===== config.mk =====
export PLATFORM = asap7
export DESIGN_NAME = hamming_enc
export DESIGN_NICKNAME = d
export VERILOG_FILES = /design/src/rtl/hamming_pkg.sv /design/src/rtl/hamming_fifo.sv /design/src/rtl/hamming_enc.sv
export SDC_FILE = /design/constraint.sdc
export NUM_CORES = 1
export LEC_CHECK = 0
export CAP_MARGIN = 30
export CORE_AREA = 2 2 10.1 11.1
export CORNER = WC
export DETAILED_ROUTE_END_ITERATION = 12
export DIE_AREA = 0 0 12.1 13.1
export DONT_BUFFER_PORTS = 1
export PLACE_DENSITY = 0.82
export SYNTH_ARGS = -nofsm -noshare
export SYNTH_HDL_FRONTEND = slang
export SYNTH_SLANG_ARGS = --single-unit

===== constraint.sdc =====
# times in ps, capacitances in fF
create_clock -name clk -period 480 [get_ports clk]
set_input_delay 0 -clock clk [delete_from_list [all_inputs] [get_ports clk]]
set_output_delay 0 -clock clk [all_outputs]
set_load 5 [all_outputs]

===== src/rtl/hamming_pkg.sv =====
// Hamming(7,4) shared constants and parity helper.
// Used by the encoder and by the matching decoder.
package hamming_pkg;

  localparam int DATA_W = 4;
  localparam int CW_W   = 7;

  localparam int P2_IDX = 2;
  localparam int P1_IDX = 1;
  localparam int P0_IDX = 0;

  function automatic logic [2:0] hamming_parity(
    input logic [DATA_W-1:0] d
  );
    logic [2:0] p;
    p[P2_IDX] = d[3] ^ d[0] ^ d[1];
    p[P1_IDX] = d[3] ^ d[0] ^ d[2];
    p[P0_IDX] = d[1] ^ d[2] ^ d[3];
    return p;
  endfunction

endpackage


===== src/rtl/hamming_fifo.sv =====
// Synchronous codeword FIFO, DEPTH entries (power of 2).
// Head entry is visible on rdata_o without a read cycle.
module hamming_fifo
  import hamming_pkg::*;
#(
  parameter int DEPTH = 4,
  parameter int W     = CW_W
) (
  input  logic                     clk,
  input  logic                     rst,
  input  logic                     push_i,
  input  logic                     pop_i,
  input  logic [W-1:0]             wdata_i,
  output logic [W-1:0]             rdata_o,
  output logic                     full_o,
  output logic                     empty_o,
  output logic [$clog2(DEPTH):0]   level_o
);

  localparam int PTR_W = $clog2(DEPTH);
  localparam int LVL_W = PTR_W + 1;

  logic [W-1:0]     mem_q [DEPTH];
  logic [PTR_W-1:0] rd_ptr_q, rd_ptr_d;
  logic [PTR_W-1:0] wr_ptr_q, wr_ptr_d;
  logic [LVL_W-1:0] level_q, level_d;
  logic             do_push;
  logic             do_pop;

  assign full_o  = (level_q == LVL_W'(DEPTH));
  assign empty_o = (level_q == '0);
  assign level_o = level_q;
  assign rdata_o = mem_q[rd_ptr_q];

  assign do_push = push_i && !full_o;
  assign do_pop  = pop_i && !empty_o;

  // Next pointer/level; pointers wrap naturally at DEPTH.
  always_comb begin
    rd_ptr_d = rd_ptr_q;
    wr_ptr_d = wr_ptr_q;
    level_d  = level_q;
    if (do_push) wr_ptr_d = wr_ptr_q + 1'b1;
    if (do_pop)  rd_ptr_d = rd_ptr_q + 1'b1;
    unique case ({do_push, do_pop})
      2'b10:   level_d = level_q + 1'b1;
      2'b01:   level_d = level_q - 1'b1;
      default: level_d = level_q;
    endcase
  end

  // Pointer and level state; reset discards buffered words.
  always_ff @(posedge clk) begin
    if (rst) begin
      rd_ptr_q <= '0;
      wr_ptr_q <= '0;
      level_q  <= '0;
    end else begin
      rd_ptr_q <= rd_ptr_d;
      wr_ptr_q <= wr_ptr_d;
      level_q  <= level_d;
    end
  end

  // Storage write; contents need no reset.
  always_ff @(posedge clk) begin
    if (do_push && !rst) mem_q[wr_ptr_q] <= wdata_i;
  end

endmodule


===== src/rtl/hamming_enc.sv =====
// Streaming Hamming(7,4) encoder with error injection.
// Codewords are buffered in a FIFO toward the link side.
module hamming_enc
  import hamming_pkg::*;
#(
  parameter int DEPTH = 4,
  parameter int CNT_W = 16
) (
  input  logic                    clk,
  input  logic                    rst,
  input  logic [DATA_W-1:0]       din,
  input  logic                    din_valid,
  output logic                    din_ready,
  input  logic                    inj_en,
  input  logic [CW_W-1:0]         inj_mask,
  output logic [CW_W-1:0]         cw,
  output logic                    cw_valid,
  input  logic                    cw_ready,
  output logic [$clog2(DEPTH):0]  level,
  output logic [CNT_W-1:0]        words
);

  logic [CW_W-1:0]  enc_w;
  logic [CW_W-1:0]  push_w;
  logic [CW_W-1:0]  head_w;
  logic             full_w;
  logic             empty_w;
  logic             push;
  logic             pop;
  logic [CNT_W-1:0] words_q, words_d;

  assign enc_w  = {din, hamming_parity(din)};
  assign push_w = enc_w ^ (inj_en ? inj_mask : '0);

  assign din_ready = !full_w;
  assign push      = din_valid && din_ready;
  assign cw_valid  = !empty_w;
  assign pop       = cw_valid && cw_ready;
  assign cw        = cw_valid ? head_w : '0;
  assign words     = words_q;

  hamming_fifo #(
    .DEPTH (DEPTH),
    .W     (CW_W)
  ) u_fifo (
    .clk     (clk),
    .rst     (rst),
    .push_i  (push),
    .pop_i   (pop),
    .wdata_i (push_w),
    .rdata_o (head_w),
    .full_o  (full_w),
    .empty_o (empty_w),
    .level_o (level)
  );

  // Accepted-word count, wraps modulo 2^CNT_W.
  always_comb begin
    words_d = words_q;
    if (push) words_d = words_q + 1'b1;
  end

  // Counter state; an accept during reset is dropped.
  always_ff @(posedge clk) begin
    if (rst) words_q <= '0;
    else     words_q <= words_d;
  end

endmodule


===== asap7_excerpts/config.mk =====
# From asap7/config.mk (excerpt)
# A value set with ?= is a default, which the design's own settings replace.
export DONT_USE_CELLS          = *x1p*_ASAP7* *xp*_ASAP7*
export DONT_USE_CELLS          += SDF* ICG*
export IO_PLACER_H             ?= M4
export IO_PLACER_V             ?= M5
export MIN_ROUTING_LAYER       ?= M2
export MIN_CLK_ROUTING_LAYER   ?= M4
export MAX_ROUTING_LAYER       ?= M7

===== asap7_excerpts/tech.lef =====
# From asap7/lef/asap7_tech_1x_201209.lef (excerpt)
LAYER M1
  TYPE ROUTING ;
  DIRECTION VERTICAL ;
  PITCH 0.036 ;
  WIDTH 0.018 ;
END M1
LAYER M2
  TYPE ROUTING ;
  DIRECTION HORIZONTAL ;
  WIDTH 0.018 ;
  PITCH 0.045 0.036 ;
END M2
LAYER M3
  TYPE ROUTING ;
  DIRECTION VERTICAL ;
  PITCH 0.036 ;
  WIDTH 0.018 ;
END M3
LAYER M4
  TYPE ROUTING ;
  DIRECTION HORIZONTAL ;
  PITCH 0.048 ;
  WIDTH 0.024 ;
END M4
LAYER M5
  TYPE ROUTING ;
  DIRECTION VERTICAL ;
  PITCH 0.048 ;
  WIDTH 0.024 ;
END M5
LAYER M6
  TYPE ROUTING ;
  DIRECTION HORIZONTAL ;
  PITCH 0.064 ;
  WIDTH 0.032 ;
END M6
LAYER M7
  TYPE ROUTING ;
  DIRECTION VERTICAL ;
  PITCH 0.064 ;
  WIDTH 0.032 ;
  TYPE ROUTING ;
  DIRECTION VERTICAL ;
END M7
# From asap7/lef/asap7sc7p5t_28_R_1x_220121a.lef (excerpt)
SITE asap7sc7p5t
  CLASS CORE ;
  SIZE 0.054 BY 0.270 ;
END asap7sc7p5t

===== asap7_excerpts/setRC.tcl =====
# From asap7/setRC.tcl (excerpt)
# Resistance in kohm and capacitance in fF, per um of wire. Final timing uses extracted values instead.
set_layer_rc -layer M2 -resistance 4.62311E-02 -capacitance 1.84542E-01
set_layer_rc -layer M3 -resistance 3.63251E-02 -capacitance 1.53955E-01
set_layer_rc -layer M4 -resistance 2.03083E-02 -capacitance 1.89434E-01
set_layer_rc -layer M5 -resistance 1.93005E-02 -capacitance 1.71593E-01
set_layer_rc -layer M6 -resistance 1.18619E-02 -capacitance 1.76146E-01
set_layer_rc -layer M7 -resistance 1.25311E-02 -capacitance 1.47030E-01
set_wire_rc -signal -resistance 3.23151E-02 -capacitance 1.73323E-01
set_wire_rc -clock -resistance 5.13971E-02 -capacitance 1.44549E-01

===== asap7_excerpts/cells.lib =====
/* An excerpt, not the whole library; the values are those that the flow read. Cells: for some kinds
   of gate, the type with the most total area after synthesis of the first run. Some cells of the
   worst setup path after synthesis of the first run are included. Some of that path's arcs have
   their delay table, with only the index points near the path's slews and loads. Further tables are
   examples, with their first few index points only. All files have the units and conditions of the
   first. Other cells, attributes and tables are omitted. */
/* asap7/lib/NLDM/asap7sc7p5t_AO_RVT_SS_nldm_211120.lib.gz */
library (asap7sc7p5t_AO_RVT_SS_nldm_211120) {
  delay_model : table_lookup;
  capacitive_load_unit (1,ff);
  leakage_power_unit : "1pW";
  time_unit : "1ps";
  voltage_unit : "1V";
  nom_temperature : 100;
  nom_voltage : 0.63;
  operating_conditions (PVT_0P63V_100C) {
    process : 1;
    temperature : 100;
    voltage : 0.63;
  }
  lu_table_template (delay_template_7x7_x1) {
    variable_1 : input_net_transition;
    variable_2 : total_output_net_capacitance;
  }
  cell (AOI21x1_ASAP7_75t_R) {
    area : 0.11664;
    pin (Y) {
      direction : output;
      function : "(!A1 * !B) + (!A2 * !B)";
      timing () {
        related_pin : "A2";
        timing_sense : negative_unate;
        timing_type : combinational;
        cell_rise (delay_template_7x7_x1) {
          index_1 ("10, 20, 40, 80");
          index_2 ("0.36, 0.72");
          values ( \
            "13.9075, 16.2542", \
            "16.424, 18.8221", \
            "19.9613, 22.8421", \
            "24.6821, 28.2825" \
          );
        }
      }
    }
    pin (A1) {
      direction : input;
      capacitance : 1.02945;
    }
    pin (A2) {
      direction : input;
      capacitance : 0.885352;
    }
    pin (B) {
      direction : input;
      capacitance : 1.06635;
    }
  }
}
/* asap7/lib/NLDM/asap7sc7p5t_OA_RVT_SS_nldm_211120.lib.gz */
library (asap7sc7p5t_OA_RVT_SS_nldm_211120) {
  cell (OA21x2_ASAP7_75t_R) {
    area : 0.10206;
    leakage_power () {
      value : 2495.68;
    }
    pin (Y) {
      direction : output;
      function : "(A1 * B) + (A2 * B)";
    }
    pin (A1) {
      direction : input;
      capacitance : 0.513005;
    }
    pin (A2) {
      direction : input;
      capacitance : 0.542924;
    }
    pin (B) {
      direction : input;
      capacitance : 0.531608;
    }
  }
}
/* asap7/lib/NLDM/asap7sc7p5t_SEQ_RVT_SS_nldm_220123.lib */
library (asap7sc7p5t_SEQ_RVT_SS_nldm_220123) {
  lu_table_template (delay_template_7x7) {
    variable_1 : input_net_transition;
    variable_2 : total_output_net_capacitance;
  }
  power_lut_template (passive_power_template_7x1) {
    variable_1 : input_transition_time;
  }
  cell (DFFHQNx1_ASAP7_75t_R) {
    area : 0.2916;
    leakage_power () {
      value : 3148.24;
    }
    pin (QN) {
      direction : output;
      function : "IQN";
      timing () {
        related_pin : "CLK";
        timing_sense : non_unate;
        timing_type : rising_edge;
        cell_fall (delay_template_7x7) {
          index_1 ("5, 10, 20");
          index_2 ("2.88, 5.76, 11.52");
          values ( \
            "90.3294, 109.369, 140.568", \
            "92.1511, 111.196, 142.39", \
            "95.7604, 114.813, 145.952" \
          );
        }
      }
    }
    pin (CLK) {
      direction : input;
      capacitance : 0.446638;
      internal_power () {
        when : "(!D * !QN)";
        fall_power (passive_power_template_7x1) {
          index_1 ("5, 10, 20");
          values ( \
            "0.451302, 0.449199, 0.445102" \
          );
        }
      }
    }
    pin (D) {
      direction : input;
      capacitance : 0.524726;
    }
    ff (IQN,IQNN) {
      clocked_on : "CLK";
      next_state : "!D";
    }
  }
}
/* asap7/lib/NLDM/asap7sc7p5t_SIMPLE_RVT_SS_nldm_211120.lib.gz */
library (asap7sc7p5t_SIMPLE_RVT_SS_nldm_211120) {
  lu_table_template (delay_template_7x7_x1) {
    variable_1 : input_net_transition;
    variable_2 : total_output_net_capacitance;
  }
  cell (AND2x2_ASAP7_75t_R) {
    area : 0.08748;
    leakage_power () {
      value : 2258.46;
    }
    pin (Y) {
      direction : output;
      function : "(A * B)";
    }
    pin (A) {
      direction : input;
      capacitance : 0.447496;
    }
    pin (B) {
      direction : input;
      capacitance : 0.490388;
    }
  }
  cell (NAND2x1_ASAP7_75t_R) {
    area : 0.08748;
    leakage_power () {
      value : 1019.9;
    }
    pin (Y) {
      direction : output;
      function : "(!A) + (!B)";
    }
    pin (A) {
      direction : input;
      capacitance : 0.924899;
    }
    pin (B) {
      direction : input;
      capacitance : 0.924444;
    }
  }
  cell (OR3x1_ASAP7_75t_R) {
    area : 0.08748;
    pin (Y) {
      direction : output;
      function : "(A) + (B) + (C)";
      timing () {
        related_pin : "C";
        timing_sense : positive_unate;
        timing_type : combinational;
        cell_fall (delay_template_7x7_x1) {
          index_1 ("40, 80, 160");
          index_2 ("0.72, 1.44, 2.88");
          values ( \
            "49.9615, 55.4759, 64.4735", \
            "55.8616, 61.5917, 70.8082", \
            "63.9555, 70.0792, 79.7669" \
          );
        }
      }
    }
    pin (A) {
      direction : input;
      capacitance : 0.549179;
    }
    pin (B) {
      direction : input;
      capacitance : 0.510903;
    }
    pin (C) {
      direction : input;
      capacitance : 0.511424;
    }
  }
  cell (OR4x1_ASAP7_75t_R) {
    area : 0.10206;
    pin (Y) {
      direction : output;
      function : "(A) + (B) + (C) + (D)";
      timing () {
        related_pin : "A";
        timing_sense : positive_unate;
        timing_type : combinational;
        cell_fall (delay_template_7x7_x1) {
          index_1 ("40, 80, 160");
          index_2 ("0.72, 1.44, 2.88, 5.76");
          values ( \
            "57.2389, 63.5329, 73.6193, 90.342", \
            "67.2633, 73.7112, 83.9587, 100.724", \
            "81.4114, 87.9599, 98.5347, 115.88" \
          );
        }
      }
      timing () {
        related_pin : "D";
        timing_sense : positive_unate;
        timing_type : combinational;
        cell_fall (delay_template_7x7_x1) {
          index_1 ("20, 40, 80");
          index_2 ("1.44, 2.88, 5.76, 11.52");
          values ( \
            "66.0229, 76.118, 92.8381, 122.403", \
            "69.2171, 79.3043, 96.0238, 125.631", \
            "74.7798, 84.9038, 101.72, 131.353" \
          );
        }
      }
    }
    pin (A) {
      direction : input;
      capacitance : 0.553988;
    }
    pin (B) {
      direction : input;
      capacitance : 0.50988;
    }
    pin (C) {
      direction : input;
      capacitance : 0.505853;
    }
    pin (D) {
      direction : input;
      capacitance : 0.524946;
    }
  }
  cell (XNOR2x2_ASAP7_75t_R) {
    area : 0.16038;
    leakage_power () {
      value : 3279.96;
    }
    pin (Y) {
      direction : output;
      function : "(A * B) + (!A * !B)";
    }
    pin (A) {
      direction : input;
      capacitance : 0.902191;
    }
    pin (B) {
      direction : input;
      capacitance : 0.858791;
    }
  }
}

Use of the excerpt's cells after synthesis of the first run
Cells by type: DFFHQNx1 (count 53, area of all instances 15.455 um^2); XNOR2x2 (count 20, area of all instances 3.208 um^2); AND2x2 (count 34, area of all instances 2.974 um^2); NAND2x1 (count 31, area of all instances 2.712 um^2); OA21x2 (count 26, area of all instances 2.654 um^2); AOI21x1 (count 15, area of all instances 1.750 um^2); OR4x1 (count 9, area of all instances 0.919 um^2); OR3x1 (count 10, area of all instances 0.875 um^2); types not in the excerpt (20) (count 114, area of all instances 9.462 um^2); total (count 312, area of all instances 40.008 um^2).

Cell delays on the worst setup path before layout of the first run
Ideal clock, no wire load.

Path type: register -> register. Clock arrival at the launching flip-flop: 0.0 ps.

Arc by arc: DFFHQNx1 (timing arc CLK to QN, edges rise to fall, input slew 0.0 ps, load capacitance 3.51 fF, cell delay 92.6 ps, output arrival 92.6 ps); OR4x1 (timing arc A to Y, edges fall to fall, input slew 60.8 ps, load capacitance 2.76 fF, cell delay 78.1 ps, output arrival 170.8 ps); OR5x1 (timing arc E to Y, edges fall to fall, input slew 43.5 ps, load capacitance 0.52 fF, cell delay 75.3 ps, output arrival 246.1 ps); OR4x1 (timing arc D to Y, edges fall to fall, input slew 24.4 ps, load capacitance 2.91 fF, cell delay 77.0 ps, output arrival 323.1 ps); OR3x1 (timing arc C to Y, edges fall to fall, input slew 44.5 ps, load capacitance 0.88 fF, cell delay 51.9 ps, output arrival 375.0 ps); AOI21x1 (timing arc A2 to Y, edges fall to rise, input slew 20.7 ps, load capacitance 0.52 fF, cell delay 17.7 ps, output arrival 392.6 ps).

Data arrival time: 392.6 ps. Data required time: 450.1 ps. Slack: 57.4 ps.

==> impl_metrics.csv, run 1 <==
group,metric,value,unit
clock_network,clk_latency,87,ps
yosys,synth_cell_types,28,
placed_design,place_inst,372,
detailed_routing,vias,2738,
clock_network,cts_tree,"built",
detailed_routing,first_iter_violations,68,
floorplanning,die_h,13.1,um
global_route,grt_start_max_net_pins,29,
floorplanning,initial_core_util,0.558,
finish,layout-drive-gt1-share,0.448,
status,outcome,"complete, no violations",
pwr,combPwrFrac,0.284,
yosys,synthCells,312,
detailed_routing,viasPerCell,6.65,
clock_network,postCtsSetupRepairBufs,0,
setup_path,crit_fanout,5,
yosys,post_synth_main_area_contributors,"DFFHQNx1 (39%), XNOR2x2 (8.0%), AND2x2 (7.4%), NAND2x1 (6.8%), OA21x2 (6.6%)",
timing,fin_setup_tns,0,ps
finish,nets,361,
timing,fmax,2130,MHz
timing,skew,9.98,ps
setup_path,rr_worst_depth,6,
yosys,synth_top_cell_by_area,"DFFHQNx1",
floorplanning,die_x,12.1,um
clock_network,cts_made_buffers,5,
detailed_routing,wl,720,um
finish,instances_no_fill,412,
setup_path,required,548,ps
finish,layout_common_cells,"DFFHQNx1 (53), BUFx2 (46), INVx1 (38), AND2x2 (34), NAND2x1 (31)",
floorplanning,rows,33,
floorplanning,ioPinCount,44,
pwr,p_seq_frac,0.541,
min_path,hold_path_class,"in -> reg",
yosys,synth_top_area_frac,0.386,
finish,final_common_cell,"DFFHQNx1",
timing,drv_slew,0,
pwr,p_leak,536,nW
yosys,syn-cell-area,40.0,um^2
pwr,p_clk_frac,0.176,
timing,finalHoldViolations,0,
detailed_routing,drtPass1Iterations,3,
finish,n_antenna_cell,0,
setup_path,end_kind,"flip-flop",
global_route,grt-ovfl-total,0,
detailed_routing,drc,0,
setup_path,worstPathArrival,538,ps
global_route,grt_pass1_vias,2528,
timing,period_needed,470,ps
timing,worst_slew_pin_slew,185,ps
placed_design,dp_hpwl,535,um
global_route,grtUsageTotal,0.0558,
flow_run,drv_cap,0,
clock_network,h-tree-depth,2,
setup_path,critical_path_class,"reg -> reg",
finish,seqCellArea,15.5,um^2
finish,multi_input_area,21.6,um^2
floorplanning,dieArea,159,um^2
finish,fillers,369,
pwr,finalPower,0.000282,W
setup_path,startpoint_type,"flip-flop",
clock_network,clockBufferDepth,2,
timing,fin_ws,10.1,ps
pwr,irDropWorstVdd,1900,uV
timing,min_period_over_period,0.979,
clock_network,cts_hold_buf,32,
pwr,netSwitchingFraction,0.290,
min_path,worstHoldPathCells,5,
yosys,syn_avg_cell_area,0.128,um^2
clock_network,clock-root-buffer,"BUFx2",
global_route,grt_pass1_wl,1.17,mm
yosys,yosysSeqAreaShare,0.386,
timing,slew_headroom,0.420,
clock_network,path_clk_slew,79,ps
pwr,power_density,6330,mW/mm^2
detailed_routing,wl_per_cell,1.75,um
detailed_routing,antenna_left,0,
yosys,syn_nets,328,
clock_network,cts_resized,0,
yosys,ys_ff_latch,53,
floorplanning,coreArea,71.7,um^2
finish,area_growth,11.2,%
placed_design,io_buffers,0,
pwr,intPower,0.000200,W
placed_design,place_congestion,0.549,
pwr,switchingPower,0.0000815,W
yosys,yosys_warnings,1,
clock_network,cts.sinks,53,
timing,rsz0062_at_grt,"no",
placed_design,pre_cts_ws,52.7,ps
timing,setup_violations,0,
## kinds of logic (layout without fill, tap and decap cells)
family,after synthesis,in the layout,synth area share
simple gates,114,114,0.261
compound gates,68,68,0.191
buf+inv,55,89,0.0733
flops,53,53,0.386
xor+xnor,22,22,0.0886
## metrics by stage
stage	cell area (um^2)	hold slack (ps)	utilization
final	44.5	3.06	0.621
after global routing	44.5	1.16	0.621
after CTS	44.5	2.04	0.621
after detailed placement	41.4	-6.19	0.578
after global placement	41.4	-7.30	0.578
after floorplan	40.0	37.0	-
## synthesized netlist by cell type (all sizes together)
library cell,count
OAI21,6
INV,40
OR4,9
AND2,34
AND3,14
AND4,3
NAND2,31
NOR2,4
AOI21,15
OA21,26
OR3,10
OA211,14
NAND3,1
AO211,1
XNOR2,21
BUF,15
XOR2,1
AOI211,1
OR5,5
AO21,4
OR2,3
AO221,1
DFFHQN,53
## state kept, by name (all words and copies together), names as in the netlist, named ones only
| register | cells |
|---|---|
| words | 16 |
| u_fifo.mem_q | 28 |
| u_fifo.wr_ptr_q | 2 |
| u_fifo.rd_ptr_q | 2 |
| u_fifo.level_o | 3 |
## per-layer routing
layer,global-route usage,wire [um],up-vias
M5,0.0166,29,0
M7,0,0,-
M3,0.114,343,135
M4,0.0243,65,29
M1,-,-,1094
M6,0,0,0
M2,0.117,281,1480
## area by class of cell
cell class              instances  share of cell area
repair buffers                 41              0.0672
clock inverters                 2             0.00328
flip-flops and latches         53               0.347
well taps                      66              0.0433
inverters                      40              0.0400
clock buffers                   6              0.0128
multi-input cells             204               0.486
## power groups by stage
stage	Combinational, W	Clock, W	Sequential [W]
4_1_cts	0.0000799	0.0000495	0.000152
3_3_place_gp	0.0000743	0	0.000157
2_1_floorplan	0.0000704	0	0.000155
6_report	0.0000799	0.0000494	0.000152
5_1_grt	0.0000842	0.0000524	0.000154
3_5_place_dp	0.0000754	0	0.000157
## path summary, 6_finish.rpt
check / slack, ps / startpoint / endpoint
worst min register to register: 79 / u_fifo.mem_q[0][6]$_DFFE_PP_ / u_fifo.mem_q[0][6]$_DFFE_PP_
worst min-delay path: 3 / din[0] / u_fifo.mem_q[2][3]$_DFFE_PP_
worst max-delay path: 10 / words[6]$_SDFFE_PP0P_ / words[14]$_SDFFE_PP0P_
worst max register to register: 10 / words[6]$_SDFFE_PP0P_ / words[14]$_SDFFE_PP0P_
## worst max-delay path, stage by stage, from the launching register on
cell      delay, ps
DFFHQNx1        107
OR4x1            82
OR5x1            78
OR4x1            80
OR3x1            55
AOI21x1          20
BUFx2            29
Note: power is estimated with default switching activity, not from simulation.
==> run 2, diff against run 1 <==
REMOVE_ABC_BUFFERS = 1   (was unset)
==> impl_metrics.csv, run 2 (synthesized netlist as in run 1, its figures left out) <==
group,metric,value,unit
finish,layout_common_cells,"DFFHQNx1 (53), BUFx2 (50), INVx1 (38), AND2x2 (34), NAND2x1 (31)",
timing,drv_slew,0,
pwr,power_density,6230,mW/mm^2
floorplanning,dieArea,159,um^2
min_path,hold_path_class,"in -> reg",
floorplanning,initial_core_util,0.558,
finish,fillers,353,
detailed_routing,drc,0,
finish,area_growth,11.5,%
pwr,switchingPower,0.0000820,W
setup_path,cpPeakStageDelay,108,ps
timing,whs,3.92,ps
pwr,combPwrFrac,0.290,
detailed_routing,antenna_left,0,
placed_design,io_buffers,0,
clock_network,cts.sinks,53,
clock_network,cts_made_buffers,5,
timing,fmax,2190,MHz
detailed_routing,drtPass1Iterations,4,
finish,regMostFlops,"u_fifo.mem_q",
finish,layout-drive-gt1-share,0.453,
pwr,p_leak,536,nW
setup_path,crit_fanout,5,
timing,worst_slew_pin_slew,182,ps
floorplanning,rows,33,
finish,final_common_cell,"DFFHQNx1",
setup_path,crit_top_cell,"OR4x1",
setup_path,crit_slowest_cell,"DFFHQNx1",
placed_design,dp_hpwl,539,um
clock_network,path_clk_slew,78,ps
global_route,grt-ovfl-total,0,
timing,rsz0062_at_grt,"no",
timing,fin_setup_tns,0,ps
pwr,netSwitchingFraction,0.295,
flow_run,drv_cap,0,
detailed_routing,vias,2748,
timing,min_period_over_period,0.953,
setup_path,worstPathArrival,535,ps
setup_path,crit_chain,"OR4x1 > OR5x1 > OR4x1 > OR3x1 > AOI21x1 > BUFx2",
clock_network,cts_resized,0,
finish,nets,364,
setup_path,end_kind,"flip-flop",
detailed_routing,viasPerCell,6.62,
global_route,grt_start_max_net_pins,29,
detailed_routing,wl,751,um
global_route,grt_pass1_vias,2535,
setup_path,rrSetupSlack,22,ps
timing,slew_headroom,0.432,
pwr,finalPower,0.000278,W
pwr,irDropWorstVdd,1710,uV
setup_path,path_buf_inv,1,
timing,skew,9.20,ps
clock_network,clock-root-buffer,"BUFx2",
floorplanning,ioPinCount,44,
placed_design,place_congestion,0.538,
timing,setup_violations,0,
global_route,grt_pass1_wl,1.19,mm
pwr,p_seq_frac,0.550,
pwr,intPower,0.000195,W
timing,finalHoldViolations,0,
setup_path,critical_path_class,"reg -> reg",
floorplanning,coreArea,71.7,um^2
setup_path,cpLargestDelayFamily,"simple AND/OR/NAND/NOR gates",
pwr,p_clk_frac,0.161,
setup_path,required,558,ps
status,outcome,"complete, no violations",
finish,n_antenna_cell,0,
detailed_routing,wl_per_cell,1.81,um
global_route,grtUsageTotal,0.0567,
detailed_routing,first_iter_violations,78,
setup_path,startpoint_type,"flip-flop",
clock_network,cts_tree,"built",
clock_network,clk_latency,86,ps
clock_network,clockBufferDepth,2,
clock_network,h-tree-depth,2,
finish,largest_register_ffs,28,
floorplanning,die_x,12.1,um
timing,period_needed,458,ps
floorplanning,die_h,13.1,um
==> run 2: changes by cell type in the layout (fill, tap and decap cells not counted), sizes merged <==
cell / delta
BUF: +3
==> run 2: tightest hold or removal path, cell delays in order <==
cell     delay, ps
AND2x2          24
XNOR2x2         32
BUFx2           31
AND2x2          31
AOI21x1         11
==> run 2: what timing repair did <==
item                                    CTS  global route
setup buffers                             0             0
endpoints found under the setup margin    0             0
hold buffers                             31             2
hold endpoints to repair                 53             4
==> run 2: layout make-up <==
| cell class | instances | area [um^2] | area share |
|---|---|---|---|
| flip-flops and latches | 53 | 15.5 | 0.347 |
| repair buffers | 44 | 3.21 | 0.0719 |
| clock inverters | 2 | 0.175 | 0.00392 |
| multi-input cells | 204 | 21.6 | 0.485 |
| inverters | 40 | 1.78 | 0.0399 |
| clock buffers | 6 | 0.437 | 0.00981 |
| well taps | 66 | 1.92 | 0.0432 |
==> run 2: final timing paths <==
check	depth (start not counted)	endpoint	start
min	5	u_fifo.mem_q[1][6]$_DFFE_PP_	inj_mask[6]
max reg2reg	6	words[14]$_SDFFE_PP0P_	words[6]$_SDFFE_PP0P_
max	6	words[14]$_SDFFE_PP0P_	words[6]$_SDFFE_PP0P_
min reg2reg	1	u_fifo.mem_q[1][0]$_DFFE_PP_	u_fifo.mem_q[1][0]$_DFFE_PP_
==> run 2: stage by stage <==
stage	utilization	setup slack, ps	instances	area (um^2)
5_1_grt	0.622	11.3	415	44.6
4_1_cts	0.620	23.9	413	44.5
3_3_place_gp	0.580	61.4	374	41.6
6_report	0.622	22.4	415	44.6
2_1_floorplan	-	57.2	297	38.9
3_5_place_dp	0.580	55.9	374	41.6
==> run 2: power by group through the flow <==
stage / logic (W) / clock network (W) / registers, W
global placement: 0.0000750 / 0 / 0.000157
finish: 0.0000804 / 0.0000446 / 0.000153
detailed placement: 0.0000757 / 0 / 0.000157
floorplan: 0.0000672 / 0 / 0.000157
global route: 0.0000846 / 0.0000483 / 0.000154
CTS: 0.0000806 / 0.0000451 / 0.000153
==> run 2: metal layers <==
layer | up-vias | wire length [um] | GRT usage
M7 | - | 0 | 0
M6 | 0 | 0 | 0
M5 | 0 | 15 | 0.0113
M4 | 17 | 79 | 0.0267
M3 | 139 | 385 | 0.126
M2 | 1490 | 271 | 0.110
M1 | 1102 | - | -
==> run 3, diff against run 2 <==
CORE_AREA = 2 2 10.5 10.7   (was 2 2 10.1 11.1)
DIE_AREA = 0 0 12.5 12.7   (was 0 0 12.1 13.1)
==> impl_metrics.csv, run 3 (synthesized netlist as in run 1, its figures left out) <==
group,metric,value,unit
finish,stdcell_area,44.8,um^2
global_route,grt_pass1_wl,1.18,mm
status,outcome,"complete, no violations",
clock_network,h-tree-depth,2,
floorplanning,die_h,12.7,um
pwr,irDropWorstVdd,2070,uV
global_route,grtUsageTotal,0.0562,
timing,whs,4.82,ps
detailed_routing,vias,2742,
placed_design,placed_area,41.5,um^2
floorplanning,coreArea,70.5,um^2
detailed_routing,wl,716,um
floorplanning,dieArea,159,um^2
setup_path,crit_fanout,5,
placed_design,io_buffers,0,
finish,fillers,339,
timing,drv_slew,0,
floorplanning,die_x,12.5,um
finish,n_antenna_cell,0,
clock_network,clock-root-buffer,"BUFx2",
floorplanning,rows,31,
detailed_routing,first_iter_violations,72,
global_route,grt_start_max_net_pins,29,
clock_network,cts.sinks,53,
timing,skew,10.6,ps
detailed_routing,viasPerCell,6.67,
finish,area_growth,12.0,%
global_route,use_m4,0.0214,
setup_path,critical_path_class,"reg -> reg",
timing,worst_slew_pin_slew,180,ps
finish,final_common_cell,"DFFHQNx1",
pwr,power_density,6510,mW/mm^2
pwr,p_seq_frac,0.522,
pwr,p_clk_frac,0.203,
finish,regMostFlops,"u_fifo.mem_q",
timing,slew_headroom,0.438,
pwr,intPower,0.000211,W
detailed_routing,drtPass1Iterations,2,
finish,layout_common_cells,"DFFHQNx1 (53), BUFx2 (51), INVx1 (38), AND2x2 (34), NAND2x1 (31)",
finish,multi_input_area,21.6,um^2
placed_design,place_congestion,0.583,
clock_network,path_clk_slew,73,ps
floorplanning,initial_core_util,0.567,
setup_path,end_kind,"flip-flop",
global_route,grt.busiest_layer,"M2",
timing,period_needed,473,ps
clock_network,cts_tree,"built",
timing,fmax,2110,MHz
placed_design,dp_hpwl,525,um
flow_run,drv_cap,0,
global_route,grt-ovfl-total,0,
pwr,combPwrFrac,0.275,
clock_network,clockBufferDepth,2,
pwr,netSwitchingFraction,0.275,
setup_path,startpoint_type,"flip-flop",
clock_network,clk_latency,87,ps
detailed_routing,antenna_left,0,
timing,finalHoldViolations,0,
clock_network,cts_made_buffers,5,
detailed_routing,drc,0,
global_route,grt_pass1_vias,2448,
setup_path,required,545,ps
finish,layout-drive-gt1-share,0.453,
detailed_routing,wl_per_cell,1.74,um
pwr,finalPower,0.000292,W
finish,largest_register_ffs,28,
min_path,hold_path_class,"in -> reg",
finish,seqCellArea,15.5,um^2
global_route,grt_use_m3,0.100,
timing,min_period_over_period,0.986,
pwr,switchingPower,0.0000801,W
global_route,use_m2,0.137,
timing,setup_violations,0,
floorplanning,ioPinCount,44,
pwr,p_leak,541,nW
setup_path,worstPathArrival,538,ps
finish,nets,364,
==> run 3: cell count changes in the layout (fill, tap and decap cells not counted) <==
cell,before,now
INVx5,1,0
BUFx24,0,1
BUFx2,50,51
INVx3,1,0
==> run 3: worst paths after layout <==
path | cells after the start | end | from | slack, ps
worst max-delay path | 6 | words[14]$_SDFFE_PP0P_ | words[6]$_SDFFE_PP0P_ | 7
worst min-delay path | 5 | u_fifo.mem_q[2][3]$_DFFE_PP_ | inj_mask[3] | 5
worst max register to register | 6 | words[14]$_SDFFE_PP0P_ | words[6]$_SDFFE_PP0P_ | 7
worst min register to register | 1 | u_fifo.mem_q[1][5]$_DFFE_PP_ | u_fifo.mem_q[1][5]$_DFFE_PP_ | 79
==> run 3: area by class of cell <==
type | count | share of cell area
clock buffers | 8 | 0.0211
inverters | 40 | 0.0397
multi-input cells | 204 | 0.482
flip-flops and latches | 53 | 0.345
well taps | 62 | 0.0403
repair buffers | 44 | 0.0716
==> run 3: power by group through the flow <==
stage          sequential (W)  combinational (W)   clock, W
2_1_floorplan        0.000157          0.0000672          0
3_3_place_gp         0.000157          0.0000748          0
3_5_place_dp         0.000157          0.0000756          0
4_1_cts              0.000152          0.0000804  0.0000595
5_1_grt              0.000154          0.0000848  0.0000623
6_report             0.000152          0.0000803  0.0000592
==> run 3: repair_timing <==
item                                    in CTS  in global routing
gates resized for setup                      0                  0
hold buffers                                30                  2
endpoints found under the setup margin       0                  1
hold endpoints to repair                    53                  2
setup buffers                                0                  1
==> run 3: metrics by stage <==
step	util	cells	setup TNS [ps]	setup WS [ps]
after floorplan	-	297	0	57.2
after global placement	0.588	370	0	60.7
after detailed placement	0.588	370	0	50.9
after CTS	0.633	408	0	11.4
after global routing	0.636	411	-2.29	-2.29
final	0.636	411	0	6.65
==> run 3: layer usage <==
layer  vias up  wire length (um)
M3         153               321
M4          26                75
M5           0                20
M7           -                 0
M1        1100                 -
M6           0                 0
M2        1463               298
==> run 3: worst max-delay path, cell delays in order (launching register included) <==
cell	delay, ps
DFFHQNx1	109
OR4x1	81
OR5x1	77
OR4x1	81
OR3x1	56
AOI21x1	19
BUFx2	29
